The PDK used here is IHP SG13G2 with a modified .lib file: the timing, capacitance and power values were changed, while the .lef, .gds and wire RC files are unchanged. All results below are for the modified .lib, and differ from what the original PDK gives.

`config.mk`:
```
export PLATFORM = ihp-sg13g2
export DESIGN_NAME = stack_port_master
export DESIGN_NICKNAME = d
export VERILOG_FILES = /design/src/rtl/stack_pkg.sv /design/src/rtl/stack_phase_tracker.sv /design/src/rtl/stack_port_master.sv
export SDC_FILE = /design/constraint.sdc
export NUM_CORES = 1
export LEC_CHECK = 0
export BUFFER_PORTS_ARGS = -buffer_cell sg13g2_buf_2
export CAP_MARGIN = 0
export CORE_ASPECT_RATIO = 0.9
export CORE_MARGIN = 20
export CORE_UTILIZATION = 40
export CTS_BUF_LIST = sg13g2_buf_8
export CTS_CLUSTER_DIAMETER = 50
export DETAILED_ROUTE_END_ITERATION = 8
export GPL_ROUTABILITY_DRIVEN = 0
export GPL_TIMING_DRIVEN = 0
export LIB_FILES = /design/modified/sg13g2_stdcell_typ_1p20V_25C.lib
export PLACE_DENSITY = 0.7
export SKIP_CTS_REPAIR_TIMING = 1
export SKIP_LAST_GASP = 1
export SYNTH_ARGS = -nofsm -noshare
export SYNTH_HDL_FRONTEND = slang
export SYNTH_SLANG_ARGS = --single-unit
```
`constraint.sdc`:
```
create_clock -name clk -period 2.3 [get_ports clk]
set_clock_uncertainty 0.15 [all_clocks]
set_input_delay 0.46 -clock clk [delete_from_list [all_inputs] [get_ports clk]]
set_output_delay 0.46 -clock clk [all_outputs]
set_load 0.005 [all_outputs]
```
`src/rtl/stack_pkg.sv`:
```
// Shared types and sizes for the LIFO stack tile and its host-side master.
package stack_pkg;

  localparam int STACK_DEPTH = 256;
  localparam int STACK_DW    = 8;

  typedef enum logic {
    OP_PUSH = 1'b0,
    OP_POP  = 1'b1
  } op_e;

  typedef enum logic [1:0] {
    IDLE    = 2'd0,
    DRIVE   = 2'd1,
    CAPTURE = 2'd2
  } master_state_e;

endpackage

```
`src/rtl/stack_phase_tracker.sv`:
```
// Follows the stack tile's free-running two-step phase. The first edge after
// reset release is the tile's step-0 (even) edge; ph=1 means the next edge is
// the step-1 (odd) edge.
module stack_phase_tracker (
  input  logic clk,
  input  logic rst_n,
  output logic odd_next,
  output logic even_next
);

  logic ph_q, ph_d;

  // ph flips on every edge
  always_comb ph_d = ~ph_q;

  // phase register, cleared with the tile so both agree on edge parity
  always_ff @(posedge clk or negedge rst_n) begin
    if (!rst_n) ph_q <= 1'b0;
    else        ph_q <= ph_d;
  end

  assign odd_next  = ph_q;
  assign even_next = ~ph_q;

endmodule

```
`src/rtl/stack_port_master.sv`:
```
// Host-side initiator for the LIFO stack tile: turns a valid/ready push/pop
// request stream into the tile's two-phase push/pop pins and returns popped
// bytes on a one-cycle strobe.
// Build option STACK_MASTER_GUARD_EN: when defined, a depth counter rejects
// overflow/underflow requests with err; otherwise every request reaches the
// tile and depth/err read 0.
module stack_port_master
  import stack_pkg::*;
#(
  parameter  int DEPTH = STACK_DEPTH,
  parameter  int DW    = STACK_DW,
  localparam int DCW   = $clog2(DEPTH) + 1
) (
  input  logic           clk,
  input  logic           rst_n,
  input  logic           req_valid,
  output logic           req_ready,
  input  logic           req_op,
  input  logic [DW-1:0]  req_data,
  output logic           rsp_valid,
  output logic [DW-1:0]  rsp_data,
  output logic           err,
  output logic [DCW-1:0] depth,
  output logic           stk_push,
  output logic           stk_pop,
  output logic [DW-1:0]  stk_wdata,
  input  logic [DW-1:0]  stk_rdata
);

  localparam logic [1:0] ST_IDLE    = IDLE;
  localparam logic [1:0] ST_DRIVE   = DRIVE;
  localparam logic [1:0] ST_CAPTURE = CAPTURE;

  logic          odd_next, even_next;
  logic [1:0]    state_q, state_d;
  op_e           op_q, op_d;
  logic          push_q, push_d, pop_q, pop_d;
  logic [DW-1:0] wdata_q, wdata_d, rsp_data_q, rsp_data_d;
  logic          rsp_valid_q, rsp_valid_d, err_q, err_d;
  logic          accept, legal, req_is_pop;

  stack_phase_tracker u_phase (
    .clk       (clk),
    .rst_n     (rst_n),
    .odd_next  (odd_next),
    .even_next (even_next)
  );

  assign req_is_pop = (req_op == OP_POP);

  // Acceptance only on odd edges. The last DRIVE cycle of a push also accepts,
  // so pushes stream at one per two cycles with stk_push held high.
  assign req_ready = odd_next &
                     ((state_q == ST_IDLE) | ((state_q == ST_DRIVE) & (op_q == OP_PUSH)));
  assign accept    = req_valid & req_ready;

`ifdef STACK_MASTER_GUARD_EN
  localparam logic [DCW-1:0] DEPTH_FULL = DCW'(DEPTH);
  localparam logic [DCW-1:0] DEPTH_ONE  = DCW'(1);

  logic [DCW-1:0] depth_q, depth_d;

  assign legal = req_is_pop ? (depth_q != '0) : (depth_q < DEPTH_FULL);

  // depth moves at the acceptance edge of a legal request
  always_comb begin
    depth_d = depth_q;
    if (accept && legal) depth_d = req_is_pop ? (depth_q - DEPTH_ONE) : (depth_q + DEPTH_ONE);
  end

  // depth register
  always_ff @(posedge clk or negedge rst_n) begin
    if (!rst_n) depth_q <= '0;
    else        depth_q <= depth_d;
  end

  assign depth = depth_q;
`else
  assign legal = 1'b1;
  assign depth = '0;
`endif

  // sequencing: DRIVE spans one even and one odd edge, CAPTURE one even edge
  always_comb begin
    state_d     = state_q;
    op_d        = op_q;
    push_d      = push_q;
    pop_d       = pop_q;
    wdata_d     = wdata_q;
    rsp_data_d  = rsp_data_q;
    rsp_valid_d = 1'b0;
    err_d       = 1'b0;
    case (state_q)
      ST_DRIVE: begin
        if (odd_next) begin
          push_d  = 1'b0;
          pop_d   = 1'b0;
          wdata_d = '0;
          state_d = (op_q == OP_POP) ? ST_CAPTURE : ST_IDLE;
        end
      end
      ST_CAPTURE: begin
        // tile registered the byte on the preceding odd edge
        if (even_next) begin
          rsp_valid_d = 1'b1;
          rsp_data_d  = stk_rdata;
          state_d     = ST_IDLE;
        end
      end
      default: state_d = ST_IDLE;
    endcase
    if (accept) begin
      if (legal) begin
        state_d = ST_DRIVE;
        op_d    = req_is_pop ? OP_POP : OP_PUSH;
        push_d  = ~req_is_pop;
        pop_d   = req_is_pop;
        wdata_d = req_is_pop ? '0 : req_data;
      end else begin
        // consumed without tile traffic
        err_d   = 1'b1;
        state_d = ST_IDLE;
      end
    end
  end

  // control and datapath registers; all outputs clear asynchronously
  always_ff @(posedge clk or negedge rst_n) begin
    if (!rst_n) begin
      state_q     <= ST_IDLE;
      op_q        <= OP_PUSH;
      push_q      <= 1'b0;
      pop_q       <= 1'b0;
      wdata_q     <= '0;
      rsp_data_q  <= '0;
      rsp_valid_q <= 1'b0;
      err_q       <= 1'b0;
    end else begin
      state_q     <= state_d;
      op_q        <= op_d;
      push_q      <= push_d;
      pop_q       <= pop_d;
      wdata_q     <= wdata_d;
      rsp_data_q  <= rsp_data_d;
      rsp_valid_q <= rsp_valid_d;
      err_q       <= err_d;
    end
  end

  assign stk_push  = push_q;
  assign stk_pop   = pop_q;
  assign stk_wdata = wdata_q;
  assign rsp_valid = rsp_valid_q;
  assign rsp_data  = rsp_data_q;
  assign err       = err_q;

endmodule

```
`ihp-sg13g2_excerpts/config.mk`:
```
# Excerpt of ihp-sg13g2/config.mk
# A value set with ?= is a default, which the design's own settings replace.
export DONT_USE_CELLS += \
sg13g2_lgcp_1 \
sg13g2_sighold \
sg13g2_slgcp_1 \
sg13g2_dfrbp_2
export MIN_ROUTING_LAYER    ?= Metal2
export MAX_ROUTING_LAYER    ?= Metal5
```
`ihp-sg13g2_excerpts/tech.lef`:
```
# Excerpt of ihp-sg13g2/lef/sg13g2_tech.lef
LAYER Metal2
  TYPE ROUTING ;
  DIRECTION VERTICAL ;
  PITCH 0.48 ;
  WIDTH 0.20 ;
END Metal2
LAYER Metal3
  TYPE ROUTING ;
  DIRECTION HORIZONTAL ;
  PITCH 0.42 ;
  WIDTH 0.20 ;
END Metal3
LAYER Metal4
  TYPE ROUTING ;
  DIRECTION VERTICAL ;
  PITCH 0.48 ;
  WIDTH 0.20 ;
END Metal4
LAYER Metal5
  TYPE ROUTING ;
  DIRECTION HORIZONTAL ;
  PITCH 0.42 ;
  WIDTH 0.20 ;
END Metal5
# Excerpt of ihp-sg13g2/lef/sg13g2_stdcell.lef
SITE CoreSite
  CLASS CORE ;
  SIZE 0.48 BY 3.78 ;
END CoreSite
```
`ihp-sg13g2_excerpts/setRC.tcl`:
```
# Excerpt of ihp-sg13g2/setRC.tcl
# kohm/um and pF/um, for estimates until the routed wires are extracted.
set_layer_rc -layer Metal2 -resistance 2.53519E-03 -capacitance 1.69121E-04
set_layer_rc -layer Metal3 -resistance 1.54329E-03 -capacitance 1.82832E-04
set_layer_rc -layer Metal4 -resistance 6.31424E-04 -capacitance 1.66454E-04
set_layer_rc -layer Metal5 -resistance 6.84051E-04 -capacitance 8.57431E-05
set_wire_rc -signal -resistance 2.07259E-03 -capacitance 1.73072E-04
set_wire_rc -clock -resistance 2.48603E-03 -capacitance 1.44812E-04
```
`ihp-sg13g2_excerpts/modified/cells.lib`:
```
/* Modified .lib (not the original IHP SG13G2 values) */
/* An excerpt, not the whole library; the values are the modified ones that the flow read. Cells:
   for some kinds of gate, the type with the most total area after synthesis (run 1). Some cells of
   the worst setup path after synthesis (run 1) are included. Some of that path's arcs have their
   delay table, with only the index points near the path's slews and loads. The other tables are
   samples, cut to their first index points. Other cells, attributes and tables are omitted. */
/* /design/modified/sg13g2_stdcell_typ_1p20V_25C.lib (modified) */
library (sg13g2_stdcell_typ_1p20V_25C) {
  delay_model : table_lookup;
  capacitive_load_unit (1,pf);
  leakage_power_unit : "1pW";
  time_unit : "1ns";
  voltage_unit : "1V";
  nom_voltage : 1.2;
  power_lut_template (POWER_7x7ds1) {
    variable_1 : input_transition_time;
    variable_2 : total_output_net_capacitance;
  }
  lu_table_template (TIMING_DELAY_7x7ds1) {
    variable_1 : input_net_transition;
    variable_2 : total_output_net_capacitance;
  }
  power_lut_template (passive_POWER_7x1ds1) {
    variable_1 : input_transition_time;
  }
  cell (sg13g2_a21oi_1) {
    area : 9.072;
    cell_leakage_power : 191.177;
    pin (Y) {
      direction : "output";
      function : "!((A1*A2)+B1)";
      max_capacitance : 0.3;
      timing () {
        related_pin : "A1";
        timing_sense : negative_unate;
        timing_type : combinational;
        cell_rise (TIMING_DELAY_7x7ds1) {
          index_1 ("0.0186, 0.0966");
          index_2 ("0.001, 0.0234, 0.039");
          values ( \
            "0.0333062, 0.126879, 0.190803", \
            "0.0515799, 0.149925, 0.214149" \
          );
        }
      }
    }
    pin (A1) {
      direction : "input";
      capacitance : 0.00316462;
    }
    pin (A2) {
      direction : "input";
      capacitance : 0.00320196;
    }
    pin (B1) {
      direction : "input";
      capacitance : 0.0030222;
    }
  }
  cell (sg13g2_and2_1) {
    area : 9.072;
    cell_leakage_power : 158.251;
    pin (X) {
      direction : "output";
      function : "(A*B)";
      max_capacitance : 0.3;
      timing () {
        related_pin : "A";
        timing_sense : positive_unate;
        timing_type : combinational;
        cell_fall (TIMING_DELAY_7x7ds1) {
          index_1 ("0.0186, 0.0966");
          index_2 ("0.001, 0.0234");
          values ( \
            "0.0614547, 0.122405", \
            "0.0980319, 0.160501" \
          );
        }
      }
    }
    pin (A) {
      direction : "input";
      capacitance : 0.0020849;
    }
    pin (B) {
      direction : "input";
      capacitance : 0.00207962;
    }
  }
  cell (sg13g2_buf_1) {
    area : 7.2576;
    cell_leakage_power : 194.158;
    pin (X) {
      direction : "output";
      function : "A";
      max_capacitance : 0.3;
    }
    pin (A) {
      direction : "input";
      capacitance : 0.00230866;
    }
  }
  cell (sg13g2_buf_4) {
    area : 14.5152;
    pin (X) {
      direction : "output";
      function : "A";
      max_capacitance : 1.2;
      timing () {
        related_pin : "A";
        timing_sense : positive_unate;
        timing_type : combinational;
        cell_fall (TIMING_DELAY_7x7ds1) {
          index_1 ("0.0186, 0.0966, 0.174");
          index_2 ("0.001, 0.0936, 0.156");
          values ( \
            "0.069938, 0.141844, 0.181506", \
            "0.111827, 0.184862, 0.2247", \
            "0.139468, 0.21484, 0.254642" \
          );
        }
      }
    }
    pin (A) {
      direction : "input";
      capacitance : 0.00377619;
    }
  }
  cell (sg13g2_dfrbpq_1) {
    area : 48.9888;
    cell_leakage_power : 479.885;
    pin (Q) {
      direction : "output";
      function : "IQ";
      max_capacitance : 0.3;
      timing () {
        related_pin : "CLK";
        timing_sense : non_unate;
        timing_type : rising_edge;
        cell_rise (TIMING_DELAY_7x7ds1) {
          index_1 ("0.0186, 0.0966, 0.174");
          index_2 ("0.001, 0.0234, 0.039");
          values ( \
            "0.128176, 0.181676, 0.217195", \
            "0.158984, 0.212956, 0.24857", \
            "0.180033, 0.233905, 0.26951" \
          );
        }
      }
    }
    pin (CLK) {
      direction : "input";
      capacitance : 0.00304665;
      internal_power () {
        rise_power (passive_POWER_7x1ds1) {
          index_1 ("0.0186, 0.0966, 0.174");
          values ( \
            "0.0121515, 0.0117266, 0.0117556" \
          );
        }
      }
    }
    pin (D) {
      direction : "input";
      capacitance : 0.00156158;
    }
    pin (RESET_B) {
      direction : "input";
      capacitance : 0.00559533;
    }
    ff (IQ,IQN) {
      clear : "RESET_B'";
      clocked_on : "CLK";
      next_state : "D";
    }
  }
  cell (sg13g2_inv_1) {
    area : 5.4432;
    cell_leakage_power : 95.7649;
    pin (Y) {
      direction : "output";
      function : "!(A)";
      max_capacitance : 0.3;
      timing () {
        related_pin : "A";
        timing_sense : negative_unate;
        timing_type : combinational;
        cell_rise (TIMING_DELAY_7x7ds1) {
          index_1 ("0.0186, 0.0966");
          index_2 ("0.001, 0.0234, 0.039");
          values ( \
            "0.0203591, 0.0840479, 0.126856", \
            "0.0394351, 0.126105, 0.170619" \
          );
        }
      }
    }
    pin (A) {
      direction : "input";
      capacitance : 0.00321154;
    }
  }
  cell (sg13g2_mux2_1) {
    area : 18.144;
    cell_leakage_power : 216.778;
    pin (X) {
      direction : "output";
      function : "(!S*A0)+(S*A1)";
      max_capacitance : 0.3;
      timing () {
        related_pin : "A0";
        timing_sense : positive_unate;
        timing_type : combinational;
        cell_rise (TIMING_DELAY_7x7ds1) {
          index_1 ("0.0186, 0.0966, 0.174");
          index_2 ("0.001, 0.0234");
          values ( \
            "0.0769849, 0.1458", \
            "0.111591, 0.18073", \
            "0.13514, 0.20515" \
          );
        }
      }
      internal_power () {
        related_pin : "S";
        rise_power (POWER_7x7ds1) {
          index_1 ("0.0186, 0.0966, 0.174");
          index_2 ("0.001, 0.0234, 0.039");
          values ( \
            "0.011709, 0.0122, 0.0122355", \
            "0.0115912, 0.0120573, 0.0121326", \
            "0.011551, 0.0119257, 0.0120052" \
          );
        }
      }
    }
    pin (A0) {
      direction : "input";
      capacitance : 0.00280836;
    }
    pin (A1) {
      direction : "input";
      capacitance : 0.00291346;
    }
    pin (S) {
      direction : "input";
      capacitance : 0.00510081;
    }
  }
  cell (sg13g2_nand2b_1) {
    area : 9.072;
    cell_leakage_power : 182.638;
    pin (Y) {
      direction : "output";
      function : "!(!A_N*B)";
      max_capacitance : 0.3;
      timing () {
        related_pin : "A_N";
        timing_sense : positive_unate;
        timing_type : combinational;
        cell_fall (TIMING_DELAY_7x7ds1) {
          index_1 ("0.0966, 0.174");
          index_2 ("0.001, 0.0234, 0.039");
          values ( \
            "0.110984, 0.22404, 0.299192", \
            "0.134363, 0.247766, 0.322921" \
          );
        }
      }
    }
    pin (A_N) {
      direction : "input";
      capacitance : 0.00215249;
    }
    pin (B) {
      direction : "input";
      capacitance : 0.00290436;
    }
  }
  cell (sg13g2_nand3b_1) {
    area : 12.7008;
    pin (Y) {
      direction : "output";
      function : "!(!A_N*B*C)";
      max_capacitance : 0.3;
      timing () {
        related_pin : "B";
        timing_sense : negative_unate;
        timing_type : combinational;
        cell_fall (TIMING_DELAY_7x7ds1) {
          index_1 ("0.0186, 0.0966, 0.174");
          index_2 ("0.001, 0.0234, 0.039");
          values ( \
            "0.0657909, 0.225131, 0.334322", \
            "0.0948026, 0.264349, 0.374081", \
            "0.114679, 0.300737, 0.412492" \
          );
        }
      }
    }
    pin (A_N) {
      direction : "input";
      capacitance : 0.00213366;
    }
    pin (B) {
      direction : "input";
      capacitance : 0.00285417;
    }
    pin (C) {
      direction : "input";
      capacitance : 0.00287025;
    }
  }
  cell (sg13g2_nor2_1) {
    area : 7.2576;
    cell_leakage_power : 74.6312;
    pin (Y) {
      direction : "output";
      function : "!(A+B)";
      max_capacitance : 0.3;
      timing () {
        related_pin : "A";
        timing_sense : negative_unate;
        timing_type : combinational;
        cell_rise (TIMING_DELAY_7x7ds1) {
          index_1 ("0.0186, 0.0966, 0.174");
          index_2 ("0.001, 0.0234");
          values ( \
            "0.0352362, 0.14525", \
            "0.0551129, 0.171394", \
            "0.0659131, 0.194205" \
          );
        }
      }
    }
    pin (A) {
      direction : "input";
      capacitance : 0.00288865;
    }
    pin (B) {
      direction : "input";
      capacitance : 0.00277311;
    }
  }
  cell (sg13g2_o21ai_1) {
    area : 9.072;
    cell_leakage_power : 160.833;
    pin (Y) {
      direction : "output";
      function : "!((A1+A2)*B1)";
      max_capacitance : 0.3;
      timing () {
        related_pin : "A1";
        timing_sense : negative_unate;
        timing_type : combinational;
        cell_rise (TIMING_DELAY_7x7ds1) {
          index_1 ("0.0186, 0.0966");
          index_2 ("0.001, 0.0234, 0.039");
          values ( \
            "0.0554784, 0.18561, 0.274717", \
            "0.0791391, 0.212507, 0.301848" \
          );
        }
      }
      internal_power () {
        related_pin : "B1";
        rise_power (POWER_7x7ds1) {
          index_1 ("0.0186, 0.0966");
          index_2 ("0.001, 0.0234");
          values ( \
            "0.00165709, 0.00215961", \
            "0.00150703, 0.00192866" \
          );
        }
      }
    }
    pin (A1) {
      direction : "input";
      capacitance : 0.00310183;
    }
    pin (A2) {
      direction : "input";
      capacitance : 0.00307335;
    }
    pin (B1) {
      direction : "input";
      capacitance : 0.00295286;
    }
  }
  cell (sg13g2_tielo) {
    area : 7.2576;
    cell_leakage_power : 60.7404;
    pin (L_LO) {
      direction : "output";
      function : "0";
    }
  }
}
```
(results with the modified .lib)
# Word level (Yosys, flattened, before mapping)
# Index checks and enable logic that the tools add are counted.
dict set report word_totals {
  register_bits 23
  output_inout_bits 30
  word_cells 41
}
dict set report op_classes {
  eq_ne 4
  mux 16
  n_bitwise 7
  reduce_logical 6
}
# cell count
set op_table {}
lappend op_table {{8-bit 2-to-1 mux} 4}
lappend op_table {{2-bit 2-to-1 mux} 4}
lappend op_table {{1-bit 2-to-1 mux} 7}
lappend op_table {{2-bit AND reduction} 3}
lappend op_table {{2-bit case mux with 2 select lines} 1}
lappend op_table {{2-bit nonzero test} 2}
lappend op_table {{1-bit bitwise AND} 3}
lappend op_table {{3-bit by 2-bit inequality test with 1-bit output, second input constant} 1}
lappend op_table {{3-bit inequality test, second input constant} 1}
lappend op_table {{1-bit inverter} 3}
lappend op_table {{2-bit by 1-bit equality test with 1-bit output, second input constant} 1}
lappend op_table {{2-bit equality test, second input constant} 1}
lappend op_table {{2-bit logical NOT} 1}
lappend op_table {{1-bit bitwise OR} 1}

# Logic depth before layout (Yosys ltp)
# Gate-level depths: netlist (run 1).
dict set report depth {
  ltp_word 7
  ltp_mapped 4
  ltp_nobuf 3
}

# Cells and area by module
# A second synthesis (run 1) with hierarchy kept.
dict set report hier_totals {
  hier_cells 96
  area_unflattened_um2 1799.8
}
# module n_inst cells_per_inst area_per_inst_um2 seq_area_each_um2
set by_module_without_submodules {}
lappend by_module_without_submodules {stack_port_master 1 94 1743.6 1077.8}
lappend by_module_without_submodules {stack_phase_tracker 1 2 56.2 49.0}

# Worst setup path before layout (run 1)
# Ideal clock, no wire load.
dict set report synth_timing {
  kind {input to register}
  from {input req_valid}
  to {register op_q}
  arrival_ns 0.875
  required_ns 2.054
  setup_slack_ns 1.179
  cell_stages 4
  path_buffers 1
  path_cell_list {nand3b_1 nand2b_1 buf_4 and2_1}
}
dict set report synth_between {
  elab_chain_cells 1
}
# item line
set synth_lines {}
lappend synth_lines {{from (decl)} stack_port_master.sv:16} ;# input logic req_valid,
lappend synth_lines {{1-bit bitwise AND} stack_port_master.sv:55} ;# assign accept = req_valid & req_ready;
lappend synth_lines {{to (signal assigned)} stack_port_master.sv:140} ;# op_q <= op_d;
lappend synth_lines {{to (decl)} stack_port_master.sv:36} ;# op_e op_q, op_d;
# Every way passes these cells.
# A chain may end at the register's enable or synchronous reset.

# Worst setup path after layout (run 1)
dict set report layout_timing {
  from {register state_q[1]}
  to {output req_ready}
}
dict set report layout_between {
  elab_chain_cells 4
  elab_cells_between_ends 5
  cone_classes {1 x eq/ne; 3 x bitwise; 1 x reduce/logical}
}
# item line
set layout_lines {}
lappend layout_lines {{from (decl)} stack_port_master.sv:35} ;# logic [1:0] state_q, state_d;
lappend layout_lines {{from (signal assigned)} stack_port_master.sv:139} ;# state_q <= state_d;
lappend layout_lines {{2-bit by 1-bit equality test with 1-bit output} stack_port_master.sv:54} ;# ((state_q == ST_IDLE) | ((state_q == ST_DRIVE) & (op_q == OP_PUSH)));
lappend layout_lines {{1-bit bitwise AND} stack_port_master.sv:54}
lappend layout_lines {{1-bit bitwise OR (*)} stack_port_master.sv:54}
lappend layout_lines {{1-bit bitwise AND (*)} stack_port_master.sv:53} ;# assign req_ready = odd_next &
lappend layout_lines {{to (decl)} stack_port_master.sv:17} ;# output logic req_ready,
# Every way passes the cells marked *; elsewhere a longest branch is shown, timed or not.

# Cells and area after synthesis (run 1), for the excerpt's cell types
# cell_type count area_um2
set synth_cells_by_type {}
lappend synth_cells_by_type {dfrbpq_1 23 1126.7}
lappend synth_cells_by_type {o21ai_1 20 181.4}
lappend synth_cells_by_type {mux2_1 8 145.2}
lappend synth_cells_by_type {buf_1 11 79.8}
lappend synth_cells_by_type {inv_1 9 49.0}
lappend synth_cells_by_type {nand2b_1 4 36.3}
lappend synth_cells_by_type {buf_4 2 29.0}
lappend synth_cells_by_type {a21oi_1 2 18.1}
lappend synth_cells_by_type {and2_1 2 18.1}
lappend synth_cells_by_type {nor2_1 2 14.5}
lappend synth_cells_by_type {nand3b_1 1 12.7}
lappend synth_cells_by_type {tielo 1 7.3}
lappend synth_cells_by_type {{other types (3)} 6 47.2}
lappend synth_cells_by_type {total 91 1765.4}

# Cell delays on the worst setup path before layout (run 1)
# Ideal clock, no wire load.
dict set report synth_path_start {
  kind {input to register}
  input_arrival_ns 0.4600
}
# cell_type pins edges input_transition_ns fanout output_load_pF arc_delay_ns out_arrival_ns
set synth_path_arcs {}
lappend synth_path_arcs {nand3b_1 {B -> Y} {rise -> fall} 0.0000 3 0.0079 0.1074 0.5674}
lappend synth_path_arcs {nand2b_1 {A_N -> Y} {fall -> fall} 0.1100 1 0.0036 0.1282 0.6957}
lappend synth_path_arcs {buf_4 {A -> X} {fall -> fall} 0.0456 10 0.0280 0.1055 0.8012}
lappend synth_path_arcs {and2_1 {A -> X} {fall -> fall} 0.0412 1 0.0016 0.0736 0.8748}
dict set report synth_capture {
  arrival_ns 0.8748
  required_ns 2.0537
  setup_slack_ns 1.1789
}

(results with the modified .lib)
==> results of run 1 <==
[report_power, final]
group | internal (mW) | total [mW] | switching [mW]
combinational | 0.133 | 0.190 | 0.0565
sequential | 0.703 | 0.727 | 0.0242
clock | 0.288 | 0.384 | 0.0956
[metrics by stage]
step | util | power (mW) | instance area [um^2] | worst slack [ps] | cells
after floorplan | - | 0.796 | 1830 | 1180 | 100
after global placement | 0.554 | 0.914 | 2180 | 1040 | 139
after detailed placement | 0.568 | 0.925 | 2240 | 831 | 147
after CTS | 0.600 | 1.31 | 2370 | 768 | 153
after global routing | 0.600 | 1.35 | 2370 | 703 | 153
final | 0.600 | 1.30 | 2370 | 774 | 153
[worst reg2reg max path, stage by stage, from the launching register on]
cell	delay (ps)
sg13g2_dfrbpq_1	190
sg13g2_nand3b_1	190
sg13g2_nand2b_1	140
sg13g2_buf_4	100
sg13g2_buf_1	160
sg13g2_o21ai_1	130
[worst max-delay path by stage]
stage	cells past startpoint	startpoint	endpoint	slack, ps
after floorplan	4	req_valid	op_q	1180
after global placement	5	req_valid	op_q	1040
after detailed placement	6	req_valid	stk_wdata[6]	830
after CTS	5	state_q[1]	req_ready	770
after global routing	5	state_q[1]	req_ready	700
final	5	state_q[1]	req_ready	770
[per-layer routing]
| layer | up-vias | share of wire | track usage | routed length (um) |
|---|---|---|---|---|
| Metal2 | 321 | 0.57 | 0.131 | 2220 |
| Metal1 | 426 | - | - | - |
| Metal3 | 14 | 0.41 | 0.0764 | 1600 |
| Metal4 | 0 | 0.018 | 0 | 72 |
| Metal5 | - | 0 | 0 | 0 |
[cell usage after synthesis, drive strengths merged]
cell,number
a21oi,2
and2,2
buf,13
dfrbpq,23
inv,9
mux2,8
nand2,4
nand2b,4
nand3,1
nand3b,1
nor2,2
nor2b,1
o21ai,20
tielo,1
[cell families after synthesis]
kind of cell	count (synthesis)	share of synthesized area
and+or+nand+nor	15	0.0730
AOI/OAI and AO/OA	22	0.113
buffers and inverters	22	0.0894
other	1	0.00411
muxes	8	0.0822
DFF	23	0.638
[flip-flops by register name (all words and copies together), names as in the netlist]
register,flops
state_q,2
stk_wdata,8
rsp_valid,1
u_phase.odd_next,1
stk_pop,1
stk_push,1
rsp_data,8
op_q,1
[area by class of cell]
cell class / instances / area (um^2)
Buffer: 13 / 109
Clock buffer: 5 / 118
Clock inverter: 1 / 5.44
Fill cell: 205 / 1580
Inverter: 9 / 49.0
Multi-Input combinational cell: 45 / 474
Sequential cell: 23 / 1130
Tie cell: 10 / 72.6
Timing Repair Buffer: 47 / 412
==> results.md, run 1 <==
- The flow ran to the end, and the final reports show no timing, DRC or antenna violations.
- For this run, the number of Yosys warnings is 1.
- The number of distinct library cells after synthesis is 15.
- Of all cell types, the one taking the most synthesized area is sg13g2_dfrbpq_1.
- The total of buffers placed on input and output ports is 39.
- In this run the worst path has a maximum fanout of 8.
- For this run, the total global-route usage over all layers was measured as 0.0501.
- Relative to the synthesized area, the layout overhead comes to 34.0%.
- The leakage power is 129 nW.
- After detailed routing, the average wire length per cell comes to 25.5 um.
- The die covers 11300 um^2.
- Across all hold checks on the routed design, the worst slack comes to 84.3 ps.
- The total power density per cell area is 550 nW/um^2.
- Clock tree synthesis found a total of 23 sinks.
- The setup check on the worst reg-to-reg path leaves a slack of 1130 ps.
- The total via count after detailed routing is 761.
- The depth of the worst hold-timing path is 2.
- Of the available clock period, the critical path in the final layout requires 0.663.
- The number of hold violations in the final report is 0.
- For this design, the slowest cell found on the critical path is sg13g2_buf_1.
- CTS built an H-tree with a depth of 2.
- In this design, the critical path's most frequently occurring cell is sg13g2_buf_1.
- For hold timing, the worst endpoint is stk_wdata[3].
- For this floorplan the total number of well-tap instances is 0.
- In the final timing run, aggregate negative setup slack is 0 ps.
- From left edge to right edge, the die measures 110 um.
- Across the run, the number of max-cap violations was 0.
- The number of max-slew violations in the final report is 0.
- The worst ir drop on vdd is 9.03 mV.
- The worst pin sits at a relative slew slack of 0.882.
- In the layout the commonest cells are sg13g2_buf_2, sg13g2_dfrbpq_1, sg13g2_o21ai_1.
- The origin of the critical flop-to-flop path is u_phase.odd_next.
- The share of the Yosys chip area taken by registers is 0.638.
- Subtracting the final worst setup slack from the clock period gives 1530 ps.
- Sorting the synthesized cells by area gives the leading types as sg13g2_dfrbpq_1, sg13g2_o21ai_1, sg13g2_mux2_1, sg13g2_buf_1, sg13g2_inv_1.
- The maximum clock frequency is 655 MHz.
- The CTS tree is done.
- The maximum cell stage delay along the critical path is 200 ps.
- The final setup violation count is 0.
- The class of the most critical setup path is reg -> out.
- The clock reaches the later pin of the worst-skew pair after 160 ps.
- The worst setup path is launched from a flop.
- Setup repair after global routing left no endpoint under its margin.
- The first global-routing pass estimated 6040 um of wire.
- Clock-pin slew was measured on the worst setup and hold paths at 30 ps.
- Of the post-synthesis cell area, the dominant cell type holds 0.638.
- The mean area per synthesized cell is 19.4 um^2.
- The critical path goes through nand2b_1 -> buf_1 -> buf_1 -> nor2b_1 -> buf_2.
- The final routed wirelength across all metal layers is 3900 um.
- After detailed routing, the number of remaining DRC violations is 0.
- The number of ports placed on the die boundary is 50.
- The floorplan step set the die height to 103 um.
- The library cell used most frequently in the layout, excluding fill and tap cells, is sg13g2_buf_2.
- The number of global-route vias before repair is 842.
- The post-detailed-placement half-perimeter wirelength is 3280 um.
- The repair_antennas step left the layout with diodes totalling 0.
- In this run the critical register-to-register path is captured at stk_wdata[6].
- The count of nets after finishing is 174.
- The netlist area before placement is 1770 um^2.
- The global-route congestion overflow total is 0.
- The number of register bits inferred by synthesis is 23.
- Entering global routing, the biggest net connects 9 pins.
- The buffer depth of the longest clock path is 2.
- Of the cells placed in the final design, the portion with a size suffix greater than 1 is 0.301.
- The worst endpoint required time is 1690 ps.
- The post-route antenna net violation count is 0.
- The CTS buffer count is 5.
- For the pin with the worst max-slew slack, the measured transition is 295 ps.
- The DRC marker count from the first detailed-route iteration is 54.
- For this configuration, the core starts out at a cell density of 0.447.
- The kind of path behind the tightest hold check is reg -> reg.
- The max-fanout violation count is 0.
- The total area inside the core boundary comes to 3950 um^2.
- The pre-antenna-repair detailed-routing pass consisted of 4 iterations.
- The start point of the worst hold path is stk_wdata[3].
- The cell sitting at the root of the clock tree is a sg13g2_buf_8.
- The initial antenna violation count is 0.
- The arrival time at the worst endpoint is 920 ps.
- The buffer and inverter count on the worst path is 3.
- The initialized floorplan defines 15 standard-cell rows.
- The capturing element type of the critical path is an output pin.
- The kind of cell adding the most delay to the critical path is buffers and inverters.
- Using the TritonRoute via totals, the vias-per-cell ratio works out to 4.97.
- The cell count after synthesis is 91.
- The worst register-to-register path has a depth of 5.
(Power assumes the default switching activity.)
==> run 2, diff against run 1 <==
--- a/config.mk
+++ b/config.mk
@@ -16,7 +16,7 @@
 export GPL_ROUTABILITY_DRIVEN = 0
 export GPL_TIMING_DRIVEN = 0
 export LIB_FILES = /design/modified/sg13g2_stdcell_typ_1p20V_25C.lib
-export PLACE_DENSITY = 0.7
+export PLACE_DENSITY = 0.73
 export SKIP_CTS_REPAIR_TIMING = 1
 export SKIP_LAST_GASP = 1
 export SYNTH_ARGS = -nofsm -noshare
==> constraint.sdc (replaced) <==
create_clock -name clk -period 1.3 [get_ports clk]
set_clock_uncertainty 0.15 [all_clocks]
set_input_delay 0.26 -clock clk [delete_from_list [all_inputs] [get_ports clk]]
set_output_delay 0.26 -clock clk [all_outputs]
set_load 0.005 [all_outputs]
(results with the modified .lib)
==> run 2 against run 1 <==
Compared with the run above: non-clock buffer count unchanged; worst setup slack got worse by 710 ps; final area increased by 0.31%; total power increased by 77%; combinational power increased by 77%; via count decreased by 1.1%; final cell count unchanged; global-route usage decreased by 0.16 points; die area unchanged; register-to-register slack got worse by 1000 ps; flip-flop and latch count unchanged; largest cell class unchanged.
==> results.md, run 2 (same netlist as run 1, synthesis figures left out) <==
- The total of buffers placed on input and output ports is 39 (unchanged).
- The capturing element type of the critical path is an output pin (unchanged).
- The kind of cell adding the most delay to the critical path was buffers and inverters (unchanged).
- The number of violations of the max-capacitance limit is 0 (unchanged).
- The kind of path behind the tightest hold check is reg -> reg (unchanged).
- The post-detailed-placement half-perimeter wirelength is 3220 um (was 3280 um).
- The worst ir drop on vdd is 6.79 mV (was 9.03 mV).
- The class of the most critical setup path is reg -> out (unchanged).
- The number of max-slew violations in the final report was 0 (unchanged).
- The total via count after detailed routing was 753 (was 761).
- The total power density per cell area came to 972 nW/um^2 (was 550 nW/um^2).
- The final routed wirelength across all metal layers came to 3850 um (was 3900 um).
- The clock latency on the worst-skew pair was 160 ps (about the same).
- The initial core utilization came to 0.447 (unchanged).
- The global-route congestion overflow total came to 0 (unchanged).
- The post-route worst setup slack is 62.1 ps (was 774 ps).
- The register clock-pin slew on the reported worst setup and hold paths is 30 ps (about the same).
- Unrepaired setup endpoints after global routing: false (unchanged).
- The post-detailed-route wirelength per cell is 25.2 um (was 25.5 um).
- The CTS buffer count is 5 (unchanged).
- The relative area change from synthesis to final layout is 34.4% (was 34.0%).
- The via-per-instance ratio is 4.92 (was 4.97).
- Cells traversed along the worst timing path: nand2b_1 -> buf_1 -> buf_4 -> nor2b_1 -> buf_2 (was nand2b_1 -> buf_1 -> buf_1 -> nor2b_1 -> buf_2).
- The maximum number of pins on one net before global-route repair is 9 (unchanged).
- The initial antenna violation count is 0 (unchanged).
- The final routed DRC violation total is 0 (unchanged).
- The measured slew at the worst slew-check pin is 275 ps (was 295 ps).
- The master of the slowest instance on the critical path is sg13g2_dfrbpq_1 (was sg13g2_buf_1).
- The DRC marker count from the first detailed-route iteration came to 60 (was 54).
- The number of ports placed on the die boundary came to 50 (unchanged).
- The commonest non-fill, non-tap cell in the layout is sg13g2_buf_2 (unchanged).
- The number of sinks handled by clock tree synthesis is 23 (unchanged).
- The cell at the root of the clock tree is sg13g2_buf_8 (unchanged).
- The fraction of layout instances using a drive strength above 1 is 0.307 (was 0.301).
- The highest metal layer used by the detailed router is Metal4 (unchanged).
- Most frequent cells in the layout: sg13g2_buf_2, sg13g2_dfrbpq_1, sg13g2_o21ai_1 (unchanged).
- The count of nets after finishing is 174 (unchanged).
- The number of filler instances in the final layout is 219 (was 205).
- The Metal2 routed wirelength after detailed routing is 2180 um (was 2220 um).
- Status: finished clean (unchanged).
- The worst endpoint required time is 890 ps (was 1690 ps).
- The total inserted antenna cells came to 0 (unchanged).
- The final setup violation count is 0 (unchanged).
- The number of placed instances, taps included came to 147 (unchanged).
- Based on the critical path, the design can be clocked at up to 808 MHz.
- The buffer depth of the longest clock path is 2 (unchanged).
- The count of placed standard cells in the final layout, fillers left out came to 153 (unchanged).
- The die extent in x is 110 um (unchanged).
- The Metal3 wire length came to 1660 um (was 1600 um).
- The Metal4 wire length was 22 um (was 72 um).
- The arrival time at the worst endpoint is 830 ps (was 920 ps).
- The depth of the CTS H-tree is 2 (unchanged).
- The total number of tap cells was 0 (unchanged).
- The leakage power was 128 nW (was 129 nW).
- The number of global-route vias before repair was 852 (was 842).
- The global-route total usage across every layer is 0.0485 (was 0.0501).
- The first-pass GRT wire length was 5770 um (was 6040 um).
- The number of rows in the core area is 15 (unchanged).
- The buffer and inverter count on the worst path is 3 (unchanged).
- The number of detailed-routing iterations run before antenna repair is 4 (unchanged).
- The tightest slew margin relative to the limit was 0.890 (was 0.882).
- The pre-CTS setup slack is 20.4 ps (was 831 ps).
- The nature of the critical path startpoint is a flop (unchanged).
- The maximum cell stage delay along the critical path is 190 ps (was 200 ps).
- The post-route antenna net violation count is 0 (unchanged).
- The vertical die dimension is 103 um (unchanged).
- The largest fanout on the critical path is 8 (unchanged).
- The area of all sequential standard cells is 1130 um^2 (unchanged).
- The max-fanout violation count was 0 (unchanged).
- Subtracting the final worst setup slack from the clock period gives 1240 ps.
- The number of hold violations in the final report came to 0 (unchanged).
- The area of combinational cells with multiple inputs is 474 um^2 (unchanged).
- The area of the die was 11300 um^2 (unchanged).
- The CTS tree is done (unchanged).
- The final period utilization is 0.952.
- The area of the core region came to 3950 um^2 (unchanged).
- The register-to-register setup slack is 130 ps (was 1130 ps).
run 2: cell count changes in the layout (fill, tap and decap cells not counted):
cell          change
sg13g2_buf_1      -1
sg13g2_buf_4      +1
run 2: worst min-delay path, stage by stage (launching register included):
cell and delay, ps:
sg13g2_dfrbpq_1 140, sg13g2_o21ai_1 30, sg13g2_o21ai_1 30
run 2: layout make-up:
cell class / instances / share of cell area
buffer: 13 / 0.0459
clock buffer: 5 / 0.0497
clock inverter: 1 / 0.00229
inverter: 9 / 0.0206
multi-input combinational: 45 / 0.200
sequential: 23 / 0.475
tie: 10 / 0.0306
timing repair buffer: 47 / 0.177
run 2: metrics by stage:
stage,TNS (ps),area [um^2],util,total power [mW],hold slack [ps]
2_1_floorplan,0,1830,-,1.41,54.5
6_report,0,2370,0.601,2.31,82.8
3_5_place_dp,0,2240,0.568,1.64,79.7
3_3_place_gp,0,2180,0.554,1.62,76.0
4_1_cts,-19.6,2370,0.600,2.33,87.9
5_1_grt,0,2370,0.601,2.38,100
run 2: final timing paths:
check	startpoint	to	cells past startpoint
max	u_phase.odd_next	req_ready	5
max in group asynchronous	rst_n	rsp_data[0]	3
max reg2reg	u_phase.odd_next	stk_wdata[2]	5
min in group asynchronous	rst_n	u_phase.odd_next	2
min reg2reg	stk_wdata[4]	stk_wdata[4]	2
min	stk_wdata[4]	stk_wdata[4]	2
run 2: power by group:
group          internal [mW]  switching [mW]
clock                  0.510           0.177
sequential              1.24          0.0420
combinational          0.236           0.100
total                   1.99           0.319
run 2: layer usage:
metal / up-vias / GRT usage
Metal1: 422 / -
Metal2: 329 / 0.122
Metal3: 2 / 0.0777
Metal4: 0 / 0
Metal5: - / 0
==> run 3, diff against run 2 <==
--- a/config.mk
+++ b/config.mk
@@ -9,14 +9,15 @@
 export CAP_MARGIN = 0
 export CORE_ASPECT_RATIO = 0.9
 export CORE_MARGIN = 20
-export CORE_UTILIZATION = 40
+export CORE_UTILIZATION = 39
 export CTS_BUF_LIST = sg13g2_buf_8
 export CTS_CLUSTER_DIAMETER = 50
 export DETAILED_ROUTE_END_ITERATION = 8
 export GPL_ROUTABILITY_DRIVEN = 0
 export GPL_TIMING_DRIVEN = 0
 export LIB_FILES = /design/modified/sg13g2_stdcell_typ_1p20V_25C.lib
-export PLACE_DENSITY = 0.73
+export PLACE_DENSITY = 0.71
+export RECOVER_POWER = 100
 export SKIP_CTS_REPAIR_TIMING = 1
 export SKIP_LAST_GASP = 1
 export SYNTH_ARGS = -nofsm -noshare
==> constraint.sdc (replaced) <==
create_clock -name clk -period 1.3 [get_ports clk]
set_clock_uncertainty 0.15 [all_clocks]
set_input_delay 0.26 -clock clk [delete_from_list [all_inputs] [get_ports clk]]
set_output_delay 0.26 -clock clk [all_outputs]
set_load 0.05 [all_outputs]
(results with the modified .lib)
==> run 3 against run 2 <==
Compared with the run above: combinational power grew 62%; highest routed layer unchanged; non-clock buffer count shrank 1; final cell count shrank 0.65%; total power grew 9.3%.
==> results.md, run 3 (same netlist as run 1, synthesis figures left out) <==
- Status: finished clean (unchanged).
- The CTS buffer count came to 5 (unchanged).
- The initial antenna violation count is 0 (unchanged).
- The total power density per cell area is 1070 nW/um^2 (was 972 nW/um^2).
- The final routed DRC violation total is 0 (unchanged).
- The maximum cell stage delay along the critical path was 170 ps (was 190 ps).
- The buffer and inverter count on the worst path is 2 (was 3).
- The max-fanout violation count came to 0 (unchanged).
- The first-pass GRT wire length was 5950 um (was 5770 um).
- The total of buffers placed on input and output ports is 39 (unchanged).
- The depth of the worst hold-timing path is 2 (unchanged).
- The critical path launch point was state_q[1] (was u_phase.odd_next).
- The measured slew at the worst slew-check pin came to 274 ps (was 275 ps).
- The number of detailed-routing iterations run before antenna repair is 4 (unchanged).
- The register clock-pin slew on the reported worst setup and hold paths is 30 ps (about the same).
- The class of the most critical setup path was reg -> out (unchanged).
- The depth of the CTS H-tree is 2 (unchanged).
- The leakage power is 148 nW (was 128 nW).
- The master of the slowest instance on the critical path is sg13g2_dfrbpq_1 (unchanged).
- Cells traversed along the worst timing path: nand2b_2 -> buf_4 -> nor2b_1 -> buf_8 (was nand2b_1 -> buf_1 -> buf_4 -> nor2b_1 -> buf_2).
- The origin of the critical flop-to-flop path was state_q[0] (was u_phase.odd_next).
- The count of placed standard cells in the final layout, fillers left out came to 152 (was 153).
- The final routed wirelength across all metal layers is 3840 um (was 3850 um).
- The vertical die dimension is 104 um (was 103 um).
- The fraction of layout instances using a drive strength above 1 is 0.197 (was 0.307).
- The kind of path behind the tightest hold check is reg -> reg (unchanged).
- The CTS tree is done (unchanged).
- The total inserted antenna cells is 0 (unchanged).
- The worst endpoint required time came to 890 ps (about the same).
- The clock period minus worst slack is 1230 ps (was 1240 ps).
- The number of ports placed on the die boundary is 50 (unchanged).
- Most frequent cells in the layout: sg13g2_buf_1, sg13g2_dfrbpq_1, sg13g2_o21ai_1 (was sg13g2_buf_2, sg13g2_dfrbpq_1, sg13g2_o21ai_1).
- The initial core utilization was 0.414 (was 0.447).
- The tightest slew margin relative to the limit is 0.891 (was 0.890).
- The final setup violation count is 0 (unchanged).
- The cell at the root of the clock tree was sg13g2_buf_8 (unchanged).
- The core occupancy in the finished layout came to 0.551 (was 0.601).
- The nature of the critical path startpoint is a flop (unchanged).
- The register-to-register setup slack was 130 ps (about the same).
- The global-route total usage across every layer is 0.0491 (was 0.0485).
- The number of rows in the core area is 16 (was 15).
- The end of the worst register-to-register path was rsp_data[3] (was stk_wdata[2]).
- The maximum clock frequency was 811 MHz (was 808 MHz).
- The start point of the worst hold path is stk_wdata[5] (was stk_wdata[4]).
- The number of global-route vias before repair is 825 (was 852).
- The die extent in x is 111 um (was 110 um).
- The area of the die came to 11500 um^2 (was 11300 um^2).
- The placed standard-cell area is 2240 um^2 (unchanged).
- The worst ir drop on vdd was 7.89 mV (was 6.79 mV).
- The post-route antenna net violation count came to 0 (unchanged).
- The final period utilization is 0.949 (was 0.952).
- The number of sinks handled by clock tree synthesis was 23 (unchanged).
- The arrival time at the worst endpoint is 820 ps (was 830 ps).
- The worst hold slack is 85.8 ps (was 82.8 ps).
- The largest fanout on the critical path is 8 (unchanged).
- The number of placed instances, taps included is 147 (unchanged).
- The post-detailed-placement half-perimeter wirelength is 3200 um (was 3220 um).
- The area of the core region was 4270 um^2 (was 3950 um^2).
- The total negative slack for setup checks is 0 ps (unchanged).
- The global-route congestion overflow total is 0 (unchanged).
- The total via count after detailed routing is 758 (was 753).
- The post-detailed-route wirelength per cell is 25.3 um (was 25.2 um).
- The count of nets after finishing is 173 (was 174).
- The commonest non-fill, non-tap cell in the layout is sg13g2_buf_1 (was sg13g2_buf_2).
- The finished layout cell area is 2350 um^2 (was 2370 um^2).
- The number of cells traversed by the worst register-to-register path is 5 (unchanged).
- The number of violations of the max-capacitance limit is 0 (unchanged).
- The relative area change from synthesis to final layout is 33.3% (was 34.4%).
- Unrepaired setup endpoints after global routing: false (unchanged).
- The buffer depth of the longest clock path is 2 (unchanged).
- The capturing element type of the critical path is an output pin (unchanged).
- The total number of tap cells is 0 (unchanged).
- The kind of cell adding the most delay to the critical path was simple AND/OR/NAND/NOR gates (was buffers and inverters).
- The number of max-slew violations in the final report is 0 (unchanged).
- The clock latency on the worst-skew pair is 160 ps (about the same).
- The number of hold violations in the final report came to 0 (unchanged).
- The worst min-delay path endpoint is stk_wdata[5] (was stk_wdata[4]).
- The DRC marker count from the first detailed-route iteration was 15 (was 60).
- The maximum number of pins on one net before global-route repair is 9 (unchanged).
- The via-per-instance ratio is 4.99 (was 4.92).
## run 3: final cells by class
cell class	instances	area, um^2
Buffer	12	102
Clock buffer	5	118
Clock inverter	1	5.44
Fill cell	250	1910
Inverter	9	49.0
Multi-Input combinational cell	45	479
Sequential cell	23	1130
Tie cell	10	72.6
Timing Repair Buffer	47	399
## run 3: per-stage QoR
| stage | power (mW) | setup slack (ps) |
|---|---|---|
| finish | 2.52 | 66.6 |
| global route | 2.60 | 14.5 |
| CTS | 2.58 | -101 |
| detailed placement | 1.89 | 60.1 |
| global placement | 1.86 | 171 |
| floorplan | 1.65 | 180 |
## run 3: worst max path at each step
stage	cells after the start	slack, ps	end
global placement	4	170	req_ready
finish	4	70	req_ready
floorplan	3	180	req_ready
global route	4	10	req_ready
CTS	5	-100	req_ready
detailed placement	6	60	op_q
## run 3: per-layer routing
layer | global-route usage | routed length, um | up-vias
Metal5 | 0 | 0 | -
Metal4 | 0 | 31 | 0
Metal3 | 0.0749 | 1660 | 6
Metal2 | 0.129 | 2150 | 334
Metal1 | - | - | 418
## run 3: worst reg2reg max path, stage by stage (launching register included)
cell and delay [ps]:
sg13g2_dfrbpq_1 170, sg13g2_nand2b_1 130, sg13g2_nor2_1 70, sg13g2_buf_4 120, sg13g2_buf_1 220, sg13g2_mux2_1 220
## run 3: power breakdown
group	internal, mW	switching [mW]
Sequential	1.24	0.0403
Combinational	0.203	0.342
Clock	0.510	0.183
